## src/rtl/mem_copy_master.sv

```systemverilog
// ============================================================================
// Module      : mem_copy_master
// Description : Bus-initiator word copy engine. Copies len consecutive words
//               from src_addr to dst_addr over the shared command bus using a
//               request/grant handshake; read, then write, one word at a time.
// Revision    : 1.0 - initial release
// ============================================================================
`default_nettype none

module mem_copy_master #(
    parameter int AW = 9,
    parameter int DW = 16
) (
    input  logic          clk,
    input  logic          reset,
    input  logic          start,
    input  logic [AW-1:0] src_addr,
    input  logic [AW-1:0] dst_addr,
    input  logic [AW-1:0] len,
    input  logic          bus_gnt,
    input  logic [DW-1:0] read_data,
    output logic          bus_req,
    output logic [1:0]    mem_cmd,
    output logic [AW-1:0] mem_addr,
    output logic [DW-1:0] write_data,
    output logic          busy,
    output logic          done,
    output logic [AW-1:0] words_done
);

    localparam logic [1:0] c_CMD_NONE  = 2'b00;
    localparam logic [1:0] c_CMD_READ  = 2'b01;
    localparam logic [1:0] c_CMD_WRITE = 2'b10;

    typedef enum logic [2:0] {
        S_IDLE = 3'd0,
        S_REQ  = 3'd1,
        S_RD1  = 3'd2,
        S_RD2  = 3'd3,
        S_WR   = 3'd4,
        S_DONE = 3'd5
    } state_t;

    state_t        r_state;
    state_t        w_state_nxt;
    logic [AW-1:0] r_cur_src;
    logic [AW-1:0] r_cur_dst;
    logic [AW-1:0] r_len;
    logic [AW-1:0] r_words_done;
    logic [AW-1:0] w_src_nxt;
    logic [AW-1:0] w_dst_nxt;
    logic [AW-1:0] w_len_nxt;
    logic [AW-1:0] w_words_nxt;
    logic [AW-1:0] w_words_inc;

    // Output registers; their next values are decoded from the next state so
    // every output is a flop and matches the state it describes.
    logic          r_bus_req;
    logic [1:0]    r_mem_cmd;
    logic [AW-1:0] r_mem_addr;
    logic [DW-1:0] r_write_data;
    logic          r_busy;
    logic          r_done;
    logic          w_bus_req_nxt;
    logic [1:0]    w_mem_cmd_nxt;
    logic [AW-1:0] w_mem_addr_nxt;
    logic [DW-1:0] w_write_data_nxt;
    logic          w_busy_nxt;
    logic          w_done_nxt;

    assign w_words_inc = r_words_done + AW'(1);

    // Next-state, transfer counters and next output values.
    always_comb begin
        w_state_nxt      = r_state;
        w_src_nxt        = r_cur_src;
        w_dst_nxt        = r_cur_dst;
        w_len_nxt        = r_len;
        w_words_nxt      = r_words_done;
        w_write_data_nxt = r_write_data;

        case (r_state)
            S_IDLE: begin
                if (start) begin
                    w_src_nxt   = src_addr;
                    w_dst_nxt   = dst_addr;
                    w_len_nxt   = len;
                    w_words_nxt = '0;
                    w_state_nxt = (len == '0) ? S_DONE : S_REQ;
                end
            end
            S_REQ: begin
                if (bus_gnt) begin
                    w_state_nxt = S_RD1;
                end
            end
            S_RD1: begin
                w_state_nxt = bus_gnt ? S_RD2 : S_REQ;
            end
            S_RD2: begin
                // Registered RAM data is valid in this phase; capture only if
                // the word is going to be written, so write_data stays put
                // when the grant is lost.
                if (bus_gnt) begin
                    w_write_data_nxt = read_data;
                    w_state_nxt      = S_WR;
                end else begin
                    w_state_nxt = S_REQ;
                end
            end
            S_WR: begin
                if (bus_gnt) begin
                    w_src_nxt   = r_cur_src + AW'(1);
                    w_dst_nxt   = r_cur_dst + AW'(1);
                    w_words_nxt = w_words_inc;
                    w_state_nxt = (w_words_inc == r_len) ? S_DONE : S_RD1;
                end else begin
                    w_state_nxt = S_REQ;
                end
            end
            S_DONE: begin
                w_state_nxt = S_IDLE;
            end
            default: begin
                w_state_nxt = S_IDLE;
            end
        endcase

        w_bus_req_nxt  = 1'b0;
        w_busy_nxt     = 1'b0;
        w_done_nxt     = 1'b0;
        w_mem_cmd_nxt  = c_CMD_NONE;
        w_mem_addr_nxt = r_mem_addr;

        case (w_state_nxt)
            S_REQ: begin
                w_bus_req_nxt = 1'b1;
                w_busy_nxt    = 1'b1;
            end
            S_RD1: begin
                w_bus_req_nxt  = 1'b1;
                w_busy_nxt     = 1'b1;
                w_mem_cmd_nxt  = c_CMD_READ;
                w_mem_addr_nxt = w_src_nxt;
            end
            S_RD2: begin
                w_bus_req_nxt = 1'b1;
                w_busy_nxt    = 1'b1;
                w_mem_cmd_nxt = c_CMD_READ;
            end
            S_WR: begin
                w_bus_req_nxt  = 1'b1;
                w_busy_nxt     = 1'b1;
                w_mem_cmd_nxt  = c_CMD_WRITE;
                w_mem_addr_nxt = w_dst_nxt;
            end
            S_DONE: begin
                w_done_nxt = 1'b1;
            end
            default: begin
                w_done_nxt = 1'b0;
            end
        endcase
    end

    // State, counters and output registers with synchronous active-low reset.
    always_ff @(posedge clk) begin
        if (!reset) begin
            r_state      <= S_IDLE;
            r_cur_src    <= '0;
            r_cur_dst    <= '0;
            r_len        <= '0;
            r_words_done <= '0;
            r_bus_req    <= 1'b0;
            r_mem_cmd    <= c_CMD_NONE;
            r_mem_addr   <= '0;
            r_write_data <= '0;
            r_busy       <= 1'b0;
            r_done       <= 1'b0;
        end else begin
            r_state      <= w_state_nxt;
            r_cur_src    <= w_src_nxt;
            r_cur_dst    <= w_dst_nxt;
            r_len        <= w_len_nxt;
            r_words_done <= w_words_nxt;
            r_bus_req    <= w_bus_req_nxt;
            r_mem_cmd    <= w_mem_cmd_nxt;
            r_mem_addr   <= w_mem_addr_nxt;
            r_write_data <= w_write_data_nxt;
            r_busy       <= w_busy_nxt;
            r_done       <= w_done_nxt;
        end
    end

    assign bus_req    = r_bus_req;
    assign mem_cmd    = r_mem_cmd;
    assign mem_addr   = r_mem_addr;
    assign write_data = r_write_data;
    assign busy       = r_busy;
    assign done       = r_done;
    assign words_done = r_words_done;

endmodule

`default_nettype wire

```

## config.mk

```make
export PLATFORM = ihp-sg13g2
export DESIGN_NAME = mem_copy_master
export DESIGN_NICKNAME = d
export VERILOG_FILES = /design/src/rtl/mem_copy_master.sv
export SDC_FILE = /design/constraint.sdc
export NUM_CORES = 1
export LEC_CHECK = 0
export BUFFER_PORTS_ARGS = -buffer_cell sg13g2_buf_2
export CAP_MARGIN = 20
export CORE_MARGIN = 20
export CORE_UTILIZATION = 60
export DETAILED_ROUTE_END_ITERATION = 10
export PLACE_DENSITY = 0.95
export SETUP_SLACK_MARGIN = 0.02
export SKIP_LAST_GASP = 1
export SYNTH_ARGS = -nofsm -noshare
export SYNTH_HDL_FRONTEND = slang
export SYNTH_SLANG_ARGS = --single-unit
```

## constraint.sdc

```tcl
create_clock -name clk -period 4.61 [get_ports clk]
set_clock_uncertainty 0.05 [all_clocks]
set_input_delay 0.6915 -clock clk [delete_from_list [all_inputs] [get_ports clk]]
set_output_delay 0.6915 -clock clk [all_outputs]
set_load 0.02 [all_outputs]
```

## ihp-sg13g2_excerpts/config.mk

```make
# Excerpt of ihp-sg13g2/config.mk
# A value set with ?= is a default, which the design's own settings replace.
export DONT_USE_CELLS += \
sg13g2_lgcp_1 \
sg13g2_sighold \
sg13g2_slgcp_1 \
sg13g2_dfrbp_2
export IO_PLACER_V ?= Metal2
export IO_PLACER_H ?= Metal3
export MIN_ROUTING_LAYER    ?= Metal2
export MAX_ROUTING_LAYER    ?= Metal5
```

## ihp-sg13g2_excerpts/tech.lef

```lef
# Excerpt of ihp-sg13g2/lef/sg13g2_tech.lef
LAYER Metal2
  TYPE ROUTING ;
  DIRECTION VERTICAL ;
  PITCH 0.48 ;
  WIDTH 0.20 ;
END Metal2
LAYER Metal3
  TYPE ROUTING ;
  DIRECTION HORIZONTAL ;
  PITCH 0.42 ;
  WIDTH 0.20 ;
END Metal3
LAYER Metal4
  TYPE ROUTING ;
  DIRECTION VERTICAL ;
  PITCH 0.48 ;
  WIDTH 0.20 ;
END Metal4
LAYER Metal5
  TYPE ROUTING ;
  DIRECTION HORIZONTAL ;
  PITCH 0.42 ;
  WIDTH 0.20 ;
END Metal5
# Excerpt of ihp-sg13g2/lef/sg13g2_stdcell.lef
SITE CoreSite
  CLASS CORE ;
  SIZE 0.48 BY 3.78 ;
END CoreSite
```

## ihp-sg13g2_excerpts/setRC.tcl

```tcl
# Excerpt of ihp-sg13g2/setRC.tcl
# Resistance in kohm and capacitance in pF, per um of wire. Final timing uses extracted values instead.
set_layer_rc -layer Metal2 -resistance 2.53519E-03 -capacitance 1.69121E-04
set_layer_rc -layer Metal3 -resistance 1.54329E-03 -capacitance 1.82832E-04
set_layer_rc -layer Metal4 -resistance 6.31424E-04 -capacitance 1.66454E-04
set_layer_rc -layer Metal5 -resistance 6.84051E-04 -capacitance 8.57431E-05
set_wire_rc -signal -resistance 2.07259E-03 -capacitance 1.73072E-04
set_wire_rc -clock -resistance 2.48603E-03 -capacitance 1.44812E-04
```

## ihp-sg13g2_excerpts/cells.lib

```liberty
/* Excerpt of the cell library that the flow read, with its values unchanged. Cells: for some kinds
   of gate, the type with the most total area after synthesis of run 1. It also covers part of the
   worst setup path after layout of run 1. Delay tables are given for some arcs of that path. The
   other tables are samples, cut to their first index points. Other cells, attributes and tables are
   omitted. */
/* ihp-sg13g2/lib/sg13g2_stdcell_typ_1p20V_25C.lib */
library (sg13g2_stdcell_typ_1p20V_25C) {
  delay_model : table_lookup;
  capacitive_load_unit (1,pf);
  leakage_power_unit : "1pW";
  time_unit : "1ns";
  voltage_unit : "1V";
  nom_temperature : 25;
  nom_voltage : 1.2;
  operating_conditions (sg13g2_stdcell_typ_1p20V_25C) {
    process : 1;
    temperature : 25;
    voltage : 1.2;
  }
  lu_table_template (TIMING_DELAY_7x7ds1) {
    variable_1 : input_net_transition;
    variable_2 : total_output_net_capacitance;
  }
  power_lut_template (passive_POWER_7x1ds1) {
    variable_1 : input_transition_time;
  }
  cell (sg13g2_a21oi_1) {
    area : 9.072;
    cell_leakage_power : 114.477;
    pin (Y) {
      direction : "output";
      function : "!((A1*A2)+B1)";
    }
    pin (A1) {
      direction : "input";
      capacitance : 0.00301392;
    }
    pin (A2) {
      direction : "input";
      capacitance : 0.00304949;
    }
    pin (B1) {
      direction : "input";
      capacitance : 0.00287829;
    }
  }
  cell (sg13g2_dfrbpq_1) {
    area : 48.9888;
    cell_leakage_power : 510.516;
    pin (Q) {
      direction : "output";
      function : "IQ";
    }
    pin (CLK) {
      direction : "input";
      capacitance : 0.00276968;
      internal_power () {
        rise_power (passive_POWER_7x1ds1) {
          index_1 ("0.0186, 0.0966, 0.174");
          values ( \
            "0.0110468, 0.0106605, 0.0106869" \
          );
        }
      }
    }
    pin (D) {
      direction : "input";
      capacitance : 0.00141962;
    }
    pin (RESET_B) {
      direction : "input";
      capacitance : 0.00508666;
    }
    ff (IQ,IQN) {
      clear : "RESET_B'";
      clocked_on : "CLK";
      next_state : "D";
    }
  }
  cell (sg13g2_nand2_1) {
    area : 7.2576;
    cell_leakage_power : 81.2456;
    pin (Y) {
      direction : "output";
      function : "!(A*B)";
    }
    pin (A) {
      direction : "input";
      capacitance : 0.00288593;
    }
    pin (B) {
      direction : "input";
      capacitance : 0.00297812;
    }
  }
  cell (sg13g2_nand3_1) {
    area : 9.072;
    pin (Y) {
      direction : "output";
      function : "!(A*B*C)";
      timing () {
        related_pin : "B";
        timing_sense : negative_unate;
        timing_type : combinational;
        cell_rise (TIMING_DELAY_7x7ds1) {
          index_1 ("0.0186, 0.0966, 0.174, 0.3294, 0.6408, 1.263, 2.5074");
          index_2 ("0.001, 0.0234, 0.039, 0.0648, 0.108, 0.18, 0.3");
          values ( \
            "0.0295372, 0.0930953, 0.136422, 0.208544, 0.327595, 0.527243, 0.85908", \
            "0.057047, 0.136423, 0.18092, 0.252667, 0.372284, 0.571684, 0.903882", \
            "0.0721303, 0.171405, 0.220565, 0.294749, 0.414805, 0.614123, 0.946171", \
            "0.0919035, 0.226326, 0.287454, 0.373062, 0.500542, 0.702267, 1.03455", \
            "0.116275, 0.306293, 0.388494, 0.499949, 0.652717, 0.873069, 1.21365", \
            "0.142293, 0.409546, 0.527117, 0.676919, 0.880621, 1.15463, 1.53984", \
            "0.164137, 0.535143, 0.703779, 0.922972, 1.20536, 1.57533, 2.06682" \
          );
        }
      }
    }
    pin (A) {
      direction : "input";
      capacitance : 0.00287977;
    }
    pin (B) {
      direction : "input";
      capacitance : 0.00300949;
    }
    pin (C) {
      direction : "input";
      capacitance : 0.00297917;
    }
  }
  cell (sg13g2_nor3_2) {
    area : 16.3296;
    pin (Y) {
      direction : "output";
      function : "!(A+B+C)";
      timing () {
        related_pin : "A";
        timing_sense : negative_unate;
        timing_type : combinational;
        cell_rise (TIMING_DELAY_7x7ds1) {
          index_1 ("0.0186, 0.0966, 0.174, 0.3294, 0.6408, 1.263, 2.5074");
          index_2 ("0.001, 0.0468, 0.078, 0.1296, 0.216, 0.36, 0.6");
          values ( \
            "0.0698204, 0.274513, 0.411829, 0.638429, 1.01783, 1.65016, 2.70379", \
            "0.0948904, 0.301871, 0.439684, 0.66699, 1.04692, 1.67923, 2.73304", \
            "0.109775, 0.323608, 0.461461, 0.688967, 1.06903, 1.70201, 2.75691", \
            "0.128533, 0.362803, 0.502901, 0.731004, 1.11134, 1.74478, 2.79978", \
            "0.149125, 0.428172, 0.57874, 0.814054, 1.19694, 1.83053, 2.88534", \
            "0.168562, 0.527175, 0.698296, 0.957682, 1.35908, 2.00138, 3.05584", \
            "0.199321, 0.666973, 0.881741, 1.18385, 1.63132, 2.31513, 3.39595" \
          );
        }
      }
    }
    pin (A) {
      direction : "input";
      capacitance : 0.00575969;
    }
    pin (B) {
      direction : "input";
      capacitance : 0.0057518;
    }
    pin (C) {
      direction : "input";
      capacitance : 0.00557185;
    }
  }
  cell (sg13g2_o21ai_1) {
    area : 9.072;
    cell_leakage_power : 126.64;
    pin (Y) {
      direction : "output";
      function : "!((A1+A2)*B1)";
    }
    pin (A1) {
      direction : "input";
      capacitance : 0.00337155;
    }
    pin (A2) {
      direction : "input";
      capacitance : 0.0033406;
    }
    pin (B1) {
      direction : "input";
      capacitance : 0.00320963;
    }
  }
  cell (sg13g2_xnor2_1) {
    area : 14.5152;
    pin (Y) {
      direction : "output";
      function : "!(A^B)";
      timing () {
        related_pin : "A";
        timing_sense : non_unate;
        timing_type : combinational;
        cell_fall (TIMING_DELAY_7x7ds1) {
          index_1 ("0.0186, 0.0966, 0.174, 0.3294, 0.6408, 1.263, 2.5074");
          index_2 ("0.001, 0.0234, 0.039, 0.0648, 0.108, 0.18, 0.3");
          values ( \
            "0.0484446, 0.143705, 0.208369, 0.315082, 0.493501, 0.790725, 1.28599", \
            "0.0771565, 0.180533, 0.245791, 0.352727, 0.531286, 0.828727, 1.32394", \
            "0.0959418, 0.212407, 0.280224, 0.388321, 0.567113, 0.86474, 1.36094", \
            "0.121883, 0.265173, 0.340749, 0.455482, 0.637752, 0.935898, 1.43133", \
            "0.155637, 0.347975, 0.440099, 0.571461, 0.76965, 1.07788, 1.57575", \
            "0.196642, 0.470174, 0.590158, 0.755653, 0.989255, 1.33343, 1.85695", \
            "0.25427, 0.635361, 0.806141, 1.02867, 1.32892, 1.74617, 2.34417" \
          );
        }
      }
    }
    pin (A) {
      direction : "input";
      capacitance : 0.00562179;
    }
    pin (B) {
      direction : "input";
      capacitance : 0.00508831;
    }
  }
}
```

* Yosys cells after proc, flatten, opt, wreduce, memory -nomap -nowiden
Cells that the tools add are included.
** Cells by class
- Add/subtract/negate cells :: 3
- Eq/ne operators :: 12
- Mux-type cells :: 21
- Reductions and logical operators :: 9
** Operators with widths (number)
- $pmux 9 s2 :: 4
- $mux 9 :: 6
- $add 9x1->9 const B :: 3
- $mux 3 :: 6
- $pmux 3 s5 :: 1
- $eq 3x2->1 const B :: 4
- $eq 3x3->1 const B :: 3
- $eq 9x9->1 :: 1
- $logic_not 9->1 :: 1
- $eq 3x1->1 const B :: 2
- $ne 2x2->1 const B :: 2
- $pmux 2 s2 :: 1
- $reduce_and 2->1 :: 2
- $reduce_bool 2->1 :: 2
- $reduce_or 4->1 :: 1
- $logic_not 3->1 :: 1
- $reduce_and 3->1 :: 1
- $mux 1 :: 2
- $mux 2 :: 1
- $reduce_or 2->1 :: 1
** Storage, ports and cells
- Bits in registers :: 68
- Bits of input ports :: 47
- Output and inout bits :: 39
- Logic and storage cells :: 55

* Logic depth before layout (Yosys ltp)
Gate-level depths: netlist of run 1.
- Depth in word-level cells :: 8
- Mapped depth :: 10

* Worst setup path after synthesis of run 1
No wires, ideal clock.
- Kind :: input -> register
- Start :: input port bus_gnt
- End :: register r_mem_addr[8], in the netlist mem_addr[8]
- Setup time :: 0.121 ns
- Arrival time :: 1.692 ns
- Setup slack :: 2.747 ns
- Stages on the path :: 8
- Path through :: buf_2 -> and4_1 -> nand4_1 -> nor3_1 -> mux2_1 -> a21oi_1 -> nand3_1 -> nand3_1
** Between the ends
- Cells in the longest elaborated chain, start to end :: 4
- Elaborated cells on any way between the ends :: 13
- Those cells by class :: eq/ne: 2; mux: 10; reduce/logical: 1
** Ends and longest elaborated chain
- start, declared :: line 20 : input logic bus_gnt,
- $mux 3, or another cell as far along :: line 112 : if (bus_gnt) begin
- $pmux 3 s5 :: line 82 : case (r_state)
- $eq 3x3->1 or $eq 3x2->1 (tied branches) :: line 135 : case (w_state_nxt)
- $pmux 9 s2 or $reduce_bool 2->1 (tied branches)
- end signal, assigned :: line 188 : r_mem_addr <= w_mem_addr_nxt;
- end, declared :: line 60 : logic [AW-1:0] r_mem_addr;
Parallel ways exist; a longest one is shown, timed or not.
A chain may end at the register's enable or synchronous reset.

* Worst setup path in the final report of run 1
- Start :: register r_words_done[2], in the netlist words_done[2]
- End :: register r_mem_addr[8], in the netlist mem_addr[8]
** Between the ends
- Cells in the longest elaborated chain, start to end :: 7
- Elaborated cells on any way between the ends :: 9
- Those cells by class :: add/sub: 1; eq/ne: 3; mux: 4; reduce/logical: 1
** Ends and longest elaborated chain
- start, declared :: line 49 : logic [AW-1:0] r_words_done;
- start signal, assigned :: line 185 : r_words_done <= w_words_nxt;
- $add 9x1->9 * :: line 71 : assign w_words_inc = r_words_done + AW'(1);
- $eq 9x9->1 * :: line 116 : w_state_nxt = (w_words_inc == r_len) ? S_DONE : S_RD1;
- $mux 3 * :: line 116
- $mux 3 * :: line 112
- $pmux 3 s5 * :: line 82
- $eq 3x3->1 or $eq 3x2->1 (tied branches) :: line 135
- $pmux 9 s2 or $reduce_bool 2->1 (tied branches)
Mark *: on every way between the ends. The rest lies on a longest branch, timed or not.

* Cells and area after synthesis of run 1, for the excerpt's cell types
** Instances and area
- dfrbpq_1 :: number 68, area of all instances 3331.2 um^2
- a21oi_1 :: number 51, area of all instances 462.7 um^2
- nand2_1 :: number 62, area of all instances 450.0 um^2
- o21ai_1 :: number 35, area of all instances 317.5 um^2
- nand3_1 :: number 24, area of all instances 217.7 um^2
- xnor2_1 :: number 7, area of all instances 101.6 um^2
- nor3_2 :: number 2, area of all instances 32.7 um^2
- types not in the excerpt (28) :: number 228, area of all instances 2238.9 um^2
- total :: number 477, area of all instances 7152.3 um^2

* Worst setup path after layout of run 1, arc by arc
Extracted parasitics: loads include the wires, and delays are computed at the effective capacitance, not at the whole load.
** Start of the path
- Kind :: register -> register
- Launch clock arrival :: 0.3306 ns
** Arc by arc
- dfrbpq_1 :: timing arc CLK->Q, transitions rise->rise, wire delay to the input 0.0000 ns, slew at the input 0.0327 ns, output load 0.0324 pF, cell delay 0.2530 ns, output arrival 0.5835 ns
- nand4_1 :: timing arc C->Y, transitions rise->fall, wire delay to the input 0.0006 ns, slew at the input 0.1366 ns, output load 0.0066 pF, cell delay 0.1610 ns, output arrival 0.7452 ns
- buf_1 :: timing arc A->X, transitions fall->fall, wire delay to the input 0.0000 ns, slew at the input 0.1154 ns, output load 0.0378 pF, cell delay 0.1790 ns, output arrival 0.9242 ns
- nor3_2 :: timing arc A->Y, transitions fall->rise, wire delay to the input 0.0008 ns, slew at the input 0.1226 ns, output load 0.0179 pF, cell delay 0.1772 ns, output arrival 1.1022 ns
- xnor2_1 :: timing arc A->Y, transitions rise->fall, wire delay to the input 0.0001 ns, slew at the input 0.1516 ns, output load 0.0086 pF, cell delay 0.1285 ns, output arrival 1.2308 ns
- nor4_2 :: timing arc A->Y, transitions fall->rise, wire delay to the input 0.0001 ns, slew at the input 0.0783 ns, output load 0.0307 pF, cell delay 0.3092 ns, output arrival 1.5401 ns
- a21o_2 :: timing arc A1->X, transitions rise->rise, wire delay to the input 0.0005 ns, slew at the input 0.3057 ns, output load 0.0210 pF, cell delay 0.2211 ns, output arrival 1.7617 ns
- buf_1 :: timing arc A->X, transitions rise->rise, wire delay to the input 0.0002 ns, slew at the input 0.0648 ns, output load 0.0416 pF, cell delay 0.1858 ns, output arrival 1.9477 ns
- o21ai_1 :: timing arc A1->Y, transitions rise->fall, wire delay to the input 0.0003 ns, slew at the input 0.1743 ns, output load 0.0074 pF, cell delay 0.1232 ns, output arrival 2.0712 ns
- nand3_1 :: timing arc B->Y, transitions fall->rise, wire delay to the input 0.0001 ns, slew at the input 0.0765 ns, output load 0.0040 pF, cell delay 0.0600 ns, output arrival 2.1313 ns
** At the end point
- Arrival time :: 2.1313 ns
- Required time :: 4.7681 ns
- Setup slack :: 2.6368 ns

==> results of run 1 <==
## area by class of cell
| class | instances | area share (%) |
|---|---|---|
| tie | 68 | 5.62 |
| sequential | 68 | 37.9 |
| multi-input combinational | 357 | 38.6 |
| timing repair buffer | 121 | 11.7 |
| clock buffer | 17 | 4.46 |
| inverter | 15 | 0.929 |
| clock inverter | 12 | 0.743 |
## synthesized netlist by cell type (all sizes together), types with 9 or more instances
library cell,count
nor2b,9
and2,23
buf,36
inv,15
nand2,62
o21ai,35
nand2b,25
nand3,24
a221oi,10
nor2,39
nor3,13
nand4,12
a21oi,53
dfrbpq,68
## where the power goes
part	switching, mW	internal (mW)	total [mW]
Combinational	0.0729	0.0443	0.117
Clock	0.172	0.269	0.441
Sequential	0.0118	0.825	0.837
## worst paths after layout
kind,start,end,cells past startpoint
setup / recovery,words_done[2]$_SDFFE_PN0P_,mem_addr[8]$_SDFFE_PN0P_,9
hold / removal,write_data[1]$_SDFFE_PN0P_,write_data[1]$_SDFFE_PN0P_,2
setup reg to reg,words_done[2]$_SDFFE_PN0P_,mem_addr[8]$_SDFFE_PN0P_,9
hold reg to reg,write_data[1]$_SDFFE_PN0P_,write_data[1]$_SDFFE_PN0P_,2
## per-stage QoR
stage | total power [mW] | util (%)
2_1_floorplan | 0.919 | -
3_3_place_gp | 0.953 | 72.2
3_5_place_dp | 0.958 | 72.2
4_1_cts | 1.40 | 76.2
5_1_grt | 1.44 | 76.2
6_report | 1.39 | 76.2
## cell families after synthesis
| kind of cell | count (synthesis) | synth area share [%] |
|---|---|---|
| mux | 5 | 1.27 |
| buf+inv | 51 | 5.91 |
| other cells | 1 | 0.101 |
| xor+xnor | 9 | 1.83 |
| compound gates | 104 | 14.4 |
| flops | 68 | 46.6 |
| simple gates | 239 | 29.9 |
## flip-flops by register name (all words and copies together) (netlist names)
name and flops:
write_data 16, mem_addr 9, r_cur_dst 9, r_cur_src 9, r_len 9, words_done 9, r_state 3, mem_cmd 2
busy 1, done 1
## layer usage
metal   vias up  global-route usage (%)  wire length, µm
Metal1     1970                       -                -
Metal2     1703                    27.0             8750
Metal3      160                    13.1             6020
Metal4        0                   0.232              790
Metal5        -                       0                0
## worst max-delay path, cell delays in order, from the launching register on
cell	delay, ns
dfrbpq_1	0.25
nand4_1	0.16
buf_1	0.18
nor3_2	0.18
xnor2_1	0.13
nor4_2	0.31
a21o_2	0.22
buf_1	0.19
o21ai_1	0.12
nand3_1	0.06
==> results_dict.tcl, run 1 <==
set metrics [dict create \
    status "finished with violations" \
    violations "max-fanout violations" \
    syn-cell-area_um2 7150 \
    core_area_um2 11500 \
    first_iter_violations 231 \
    finalWorstSetupSlack_ns 2.64 \
    viasPerCell 5.83 \
    cts_num_sinks 68 \
    ys_ff_latch 68 \
    grt_pass1_vias 3779 \
    initial_core_util_pct 62.0 \
    avgRoutedWirePerCell_um 23.7 \
    finish.net_count 695 \
    drv_fanout 1 \
    drc_errors 0 \
    synth_top_cell_area_share_pct 46.6 \
    grt_max_degree 17 \
    rows 28 \
    drive_gt1_share_pct 17.0 \
    power.leakage_nw 222 \
    fillers 514 \
    placed_cells 629 \
    yosysSeqAreaShare_pct 46.6 \
    synth_cell_types 35 \
    grt_overflow 0 \
    worstPathArrival_ns 2.13 \
    antenna_found_initial 0 \
    synth_flop_cell "dfrbpq_1" \
    hold_slack_ns 0.258 \
    gp_congestion 0.548 \
    cts-buffers-inserted 17 \
    nWellTaps 0 \
    cp_data_required_time_ns 4.77 \
    maxSlewHeadroom_pct 85.9 \
    ant_nets 0 \
    critPathLaunchType "flop" \
    dp_hpwl_um 12400 \
    fin_area_um2 8790 \
    setup_viol 0 \
    first_pass_iters 5 \
    rsz0062_at_grt "false" \
    setup_tns_ns 0 \
    fmax_mhz 507 \
    cp-end-kind "flop" \
    path_clk_slew_ns 0.03 \
    cts_buffer_depth 2 \
    clk_latency_ns 0.33 \
    cts_tree "built" \
    wl_um 15600 \
    drv_slew 0 \
    peakVddDrop_mv 1.54 \
    numPortBuffers 85 \
    h-tree-depth 4 \
    maxCapViolCount 0 \
    postCtsResizedCells 0 \
    post_dp_cell_area_um2 8330 \
    yosys_warnings 1 \
    dieArea_um2 22300 \
    timing.final.crit_share_pct 42.8 \
    register_area_um2 3330 \
    final_cell_mix "buf_2 (85), dfrbpq_1 (68), tiehi (68)" \
    vias 3833 \
    post-place-ws_ns 2.39 \
    hold_path.class "reg -> reg" \
    path_class "reg -> reg" \
    r2r_slack_ns 2.64 \
    n_antenna_cell 0 \
    synthCells 477 \
    fin_crit_ns 1.97 \
    syn_area_per_cell_um2 15.0 \
    yosysTopAreaCell "dfrbpq_1" \
    syn_to_final_growth_pct 22.9 \
    post-cts-setup-buffers 0 \
    synthTopCellsByArea "dfrbpq_1 (47%), a21oi_1 (6.5%), nand2_1 (6.3%)" \
    grt_pass1_wl_um 24100 \
    power_density_nw_per_um2 159 \
    mostFrequentLayoutCell "buf_2" \
    ios 86 \
    cts_root_buf "buf_4" \
    die_x_um 149 \
    worstMarginPinSlew_ns 0.354 \
    dieHeight_um 149 \
    final_hold_viol_count 0 \
    multiInputGateArea_um2 3390 \
    layout.cells.non_filler 658 \
    hold_buffers 0 \
    critPathMaxFanout 8 \
    grt_usage_pct 9.65 \
]
Power figures use the tool's default switching activity.
==> run 2: changes to the inputs <==
Settings changed: ABC_AREA from default to 1, CORE_UTILIZATION 60 to 50, PLACE_DENSITY 0.95 to 0.88.
Clock period 4.61 ns to 1.65 ns, I/O delays scaled along.
==> run 2 against run 1 <==
The flow finishes with violations (max-fanout violations, negative setup slack); via count is 0.34% lower; critical path depth is 6 higher; power grew to 2.8 times the previous value; clock-buffer cell count is 3 higher; utilization is 5.0 points lower; first-iteration DRC count is 9.5% higher.
==> results_dict.tcl, run 2 <==
set metrics [dict create \
    yosysSeqAreaShare_pct 50.9 \
    power_density_nw_per_um2 446 \
    syn_to_final_growth_pct 35.7 \
    fin_area_um2 8880 \
    drc_errors 0 \
    grt_max_degree 17 \
    first_iter_violations 253 \
    syn_area_per_cell_um2 14.6 \
    synthCells 448 \
    synth_compound_area_share_pct 17.4 \
    path_buf_inv 2 \
    grt_pass1_wl_um 22400 \
    cts_num_sinks 68 \
    largest_register_ffs 16 \
    worstPathArrival_ns 1.95 \
    synthXorXnorAreaFrac_pct 1.33 \
    n_antenna_cell 0 \
    hold_path.class "in -> reg" \
    synth_top_cell_area_share_pct 50.9 \
    yosys.area_share.simple_pct 21.1 \
    path_class "reg -> reg" \
    cp_top_family "simple AND/OR/NAND/NOR gates" \
    synth_cell_types 32 \
    yosysMostFrequentCell "dfrbpq_1" \
    drive_gt1_share_pct 23.1 \
    synthTopCellsByArea "dfrbpq_1 (51%), a21oi_1 (7.1%), nand2_1 (6.7%)" \
    critPathLaunchType "flop" \
    drv_fanout 1 \
    drv_slew 0 \
    timing.final.crit_share_pct 109 \
    cp_data_required_time_ns 1.80 \
    grt_overflow 0 \
    cpMostUsedCell "nand3_1" \
    clk_latency_ns 0.33 \
    nWellTaps 0 \
    cts_root_buf "buf_4" \
    status "finished with violations" \
    synth_common_cells "dfrbpq_1 (68), inv_1 (63), nand2_1 (60)" \
    fin_crit_ns 1.80 \
    max_stage_delay_ns 0.21 \
    crit_path_cell_trace "nand2_2, nor3_2, nand3_1, buf_1, nand2b_1, nand2_2, xnor2_1, nor2_2, nand3_1, nand2_1, nand2_2, nand3_1, buf_2, nand3_1, a21oi_2" \
    dp_hpwl_um 11500 \
    switching_share_pct 18.3 \
    synth_comb_area_leader "simple AND/OR/NAND/NOR gates" \
    rsz0062_at_grt "true" \
    grt_pass1_vias 3611 \
    dieHeight_um 154 \
    maxCapViolCount 0 \
    setup_viol 11 \
    p_comb_share_pct 8.9 \
    metal2_length_um 7530 \
    syn-cell-area_um2 6540 \
    mostFrequentLayoutCell "buf_2" \
    first_pass_iters 4 \
    post-place-ws_ns -0.155 \
    antenna_found_initial 0 \
    final_hold_viol_count 0 \
    ios 86 \
    initial_core_util_pct 52.5 \
    yosys_warnings 1 \
    core_area_um2 12500 \
    final_cell_mix "buf_2 (93), buf_1 (74), inv_1 (72)" \
    wl_um 14800 \
    wl_metal3_um 6120 \
    power.leakage_nw 281 \
    violations "max-fanout violations, negative setup slack" \
    numPortBuffers 85 \
    power.switching_mw 0.727 \
    hold_buffers 0 \
    p_int_mw 3.24 \
    grt_usage_pct 8.33 \
    seqPwrFrac_pct 59.3 \
    dr_wl_metal4_um 1080 \
    hold_slack_ns 0.0295 \
    routed.top_layer "Metal5" \
    cts_tree "built" \
    power_frac_clock_pct 31.7 \
    slowest_stage "dfrbpq_2" \
    synth_flop_cell "dfrbpq_1" \
    final_util_pct 71.2 \
    finalWorstSetupSlack_ns -0.152 \
    gp_congestion 0.544 \
    fmax_mhz 555 \
    rows 29 \
    path_clk_slew_ns 0.03 \
    dieArea_um2 23800 \
    critPathMaxFanout 4 \
    peakVddDrop_mv 6.84 \
    vias 3820 \
    ant_nets 0 \
    maxSlewHeadroom_pct 89.7 \
    worstMarginPinSlew_ns 0.258 \
    cts-buffers-inserted 17 \
    finish.net_count 726 \
    post_dp_cell_area_um2 8070 \
    cp-end-kind "flop" \
    synthMuxAreaShare_pct 0.832 \
    viasPerCell 5.52 \
    h-tree-depth 4 \
    die_x_um 154 \
    ys_ff_latch 68 \
    yosysTopAreaCell "dfrbpq_1" \
    cts_buffer_depth 2 \
    avgRoutedWirePerCell_um 21.4 \
]
[run 2: cell types whose count changed after synthesis, moves of 8 or more]
cell      change
nand2b_1     -18
a22oi_1      +12
inv_1        +48
o21ai_1       +9
and2_1       -10
nand4_1       -9
nor2b_1       -8
[run 2: final timing paths]
check                                     to  depth (start not counted)                       start  slack [ns]
setup / recovery    mem_addr[6]$_SDFFE_PN0P_                         15  words_done[1]$_SDFFE_PN0P_       -0.15
hold / removal    write_data[7]$_SDFFE_PN0P_                          3                read_data[7]        0.03
hold reg to reg        r_len[0]$_SDFFE_PN0P_                          2       r_len[0]$_SDFFE_PN0P_        0.26
setup reg to reg    mem_addr[6]$_SDFFE_PN0P_                         15  words_done[1]$_SDFFE_PN0P_       -0.15
[run 2: tightest hold or removal path: cells and delay by family]
| kind | cells | cell delay, ns |
|---|---|---|
| buffers and inverters | 2 | 0.09 |
| AOI/OAI and AO/OA | 1 | 0.04 |
[run 2: cell type report]
cell class / count / area, µm²
Clock buffer: 20 / 414
Clock inverter: 12 / 65.3
Fill cell: 573 / 3590
Inverter: 64 / 356
Multi-Input combinational cell: 292 / 2770
Sequential cell: 68 / 3340
Tie cell: 68 / 494
Timing Repair Buffer: 168 / 1440
[run 2: what timing repair did]
item / 4_1_cts / 5_1_grt
endpoints found under the setup margin: 11 / 18
setup buffers: 7 / 15
hold endpoints to repair: 0 / 0
pin swaps: 6 / 26
resized for setup: 7 / 34
[run 2: cells by family after synthesis]
group,Yosys count
and+or+nand+nor,165
buffers and inverters,87
AOI/OAI and AO/OA,118
muxes,3
DFF,68
other,1
xor gates and xnor gates,6
[run 2: per-layer routing]
metal | up-vias | track usage (%)
Metal5 | - | 0
Metal4 | 10 | 0
Metal3 | 209 | 12.4
Metal2 | 1662 | 22.1
Metal1 | 1939 | -
[run 2: power groups by stage]
stage / registers [mW] / logic, mW / clock network, mW
6_report: 2.35 / 0.353 / 1.26
3_5_place_dp: 2.37 / 0.322 / 0
5_1_grt: 2.35 / 0.392 / 1.35
3_3_place_gp: 2.37 / 0.312 / 0
4_1_cts: 2.35 / 0.326 / 1.28
2_1_floorplan: 2.38 / 0.190 / 0
[run 2: through the flow]
step / std cells / total power, mW / setup TNS (ns)
after floorplan: 515 / 2.57 / 0
after global placement: 638 / 2.68 / -0.0545
after detailed placement: 638 / 2.70 / -1.20
after CTS: 677 / 3.95 / -0.908
after global routing: 692 / 4.10 / -3.41
final: 692 / 3.96 / -1.49
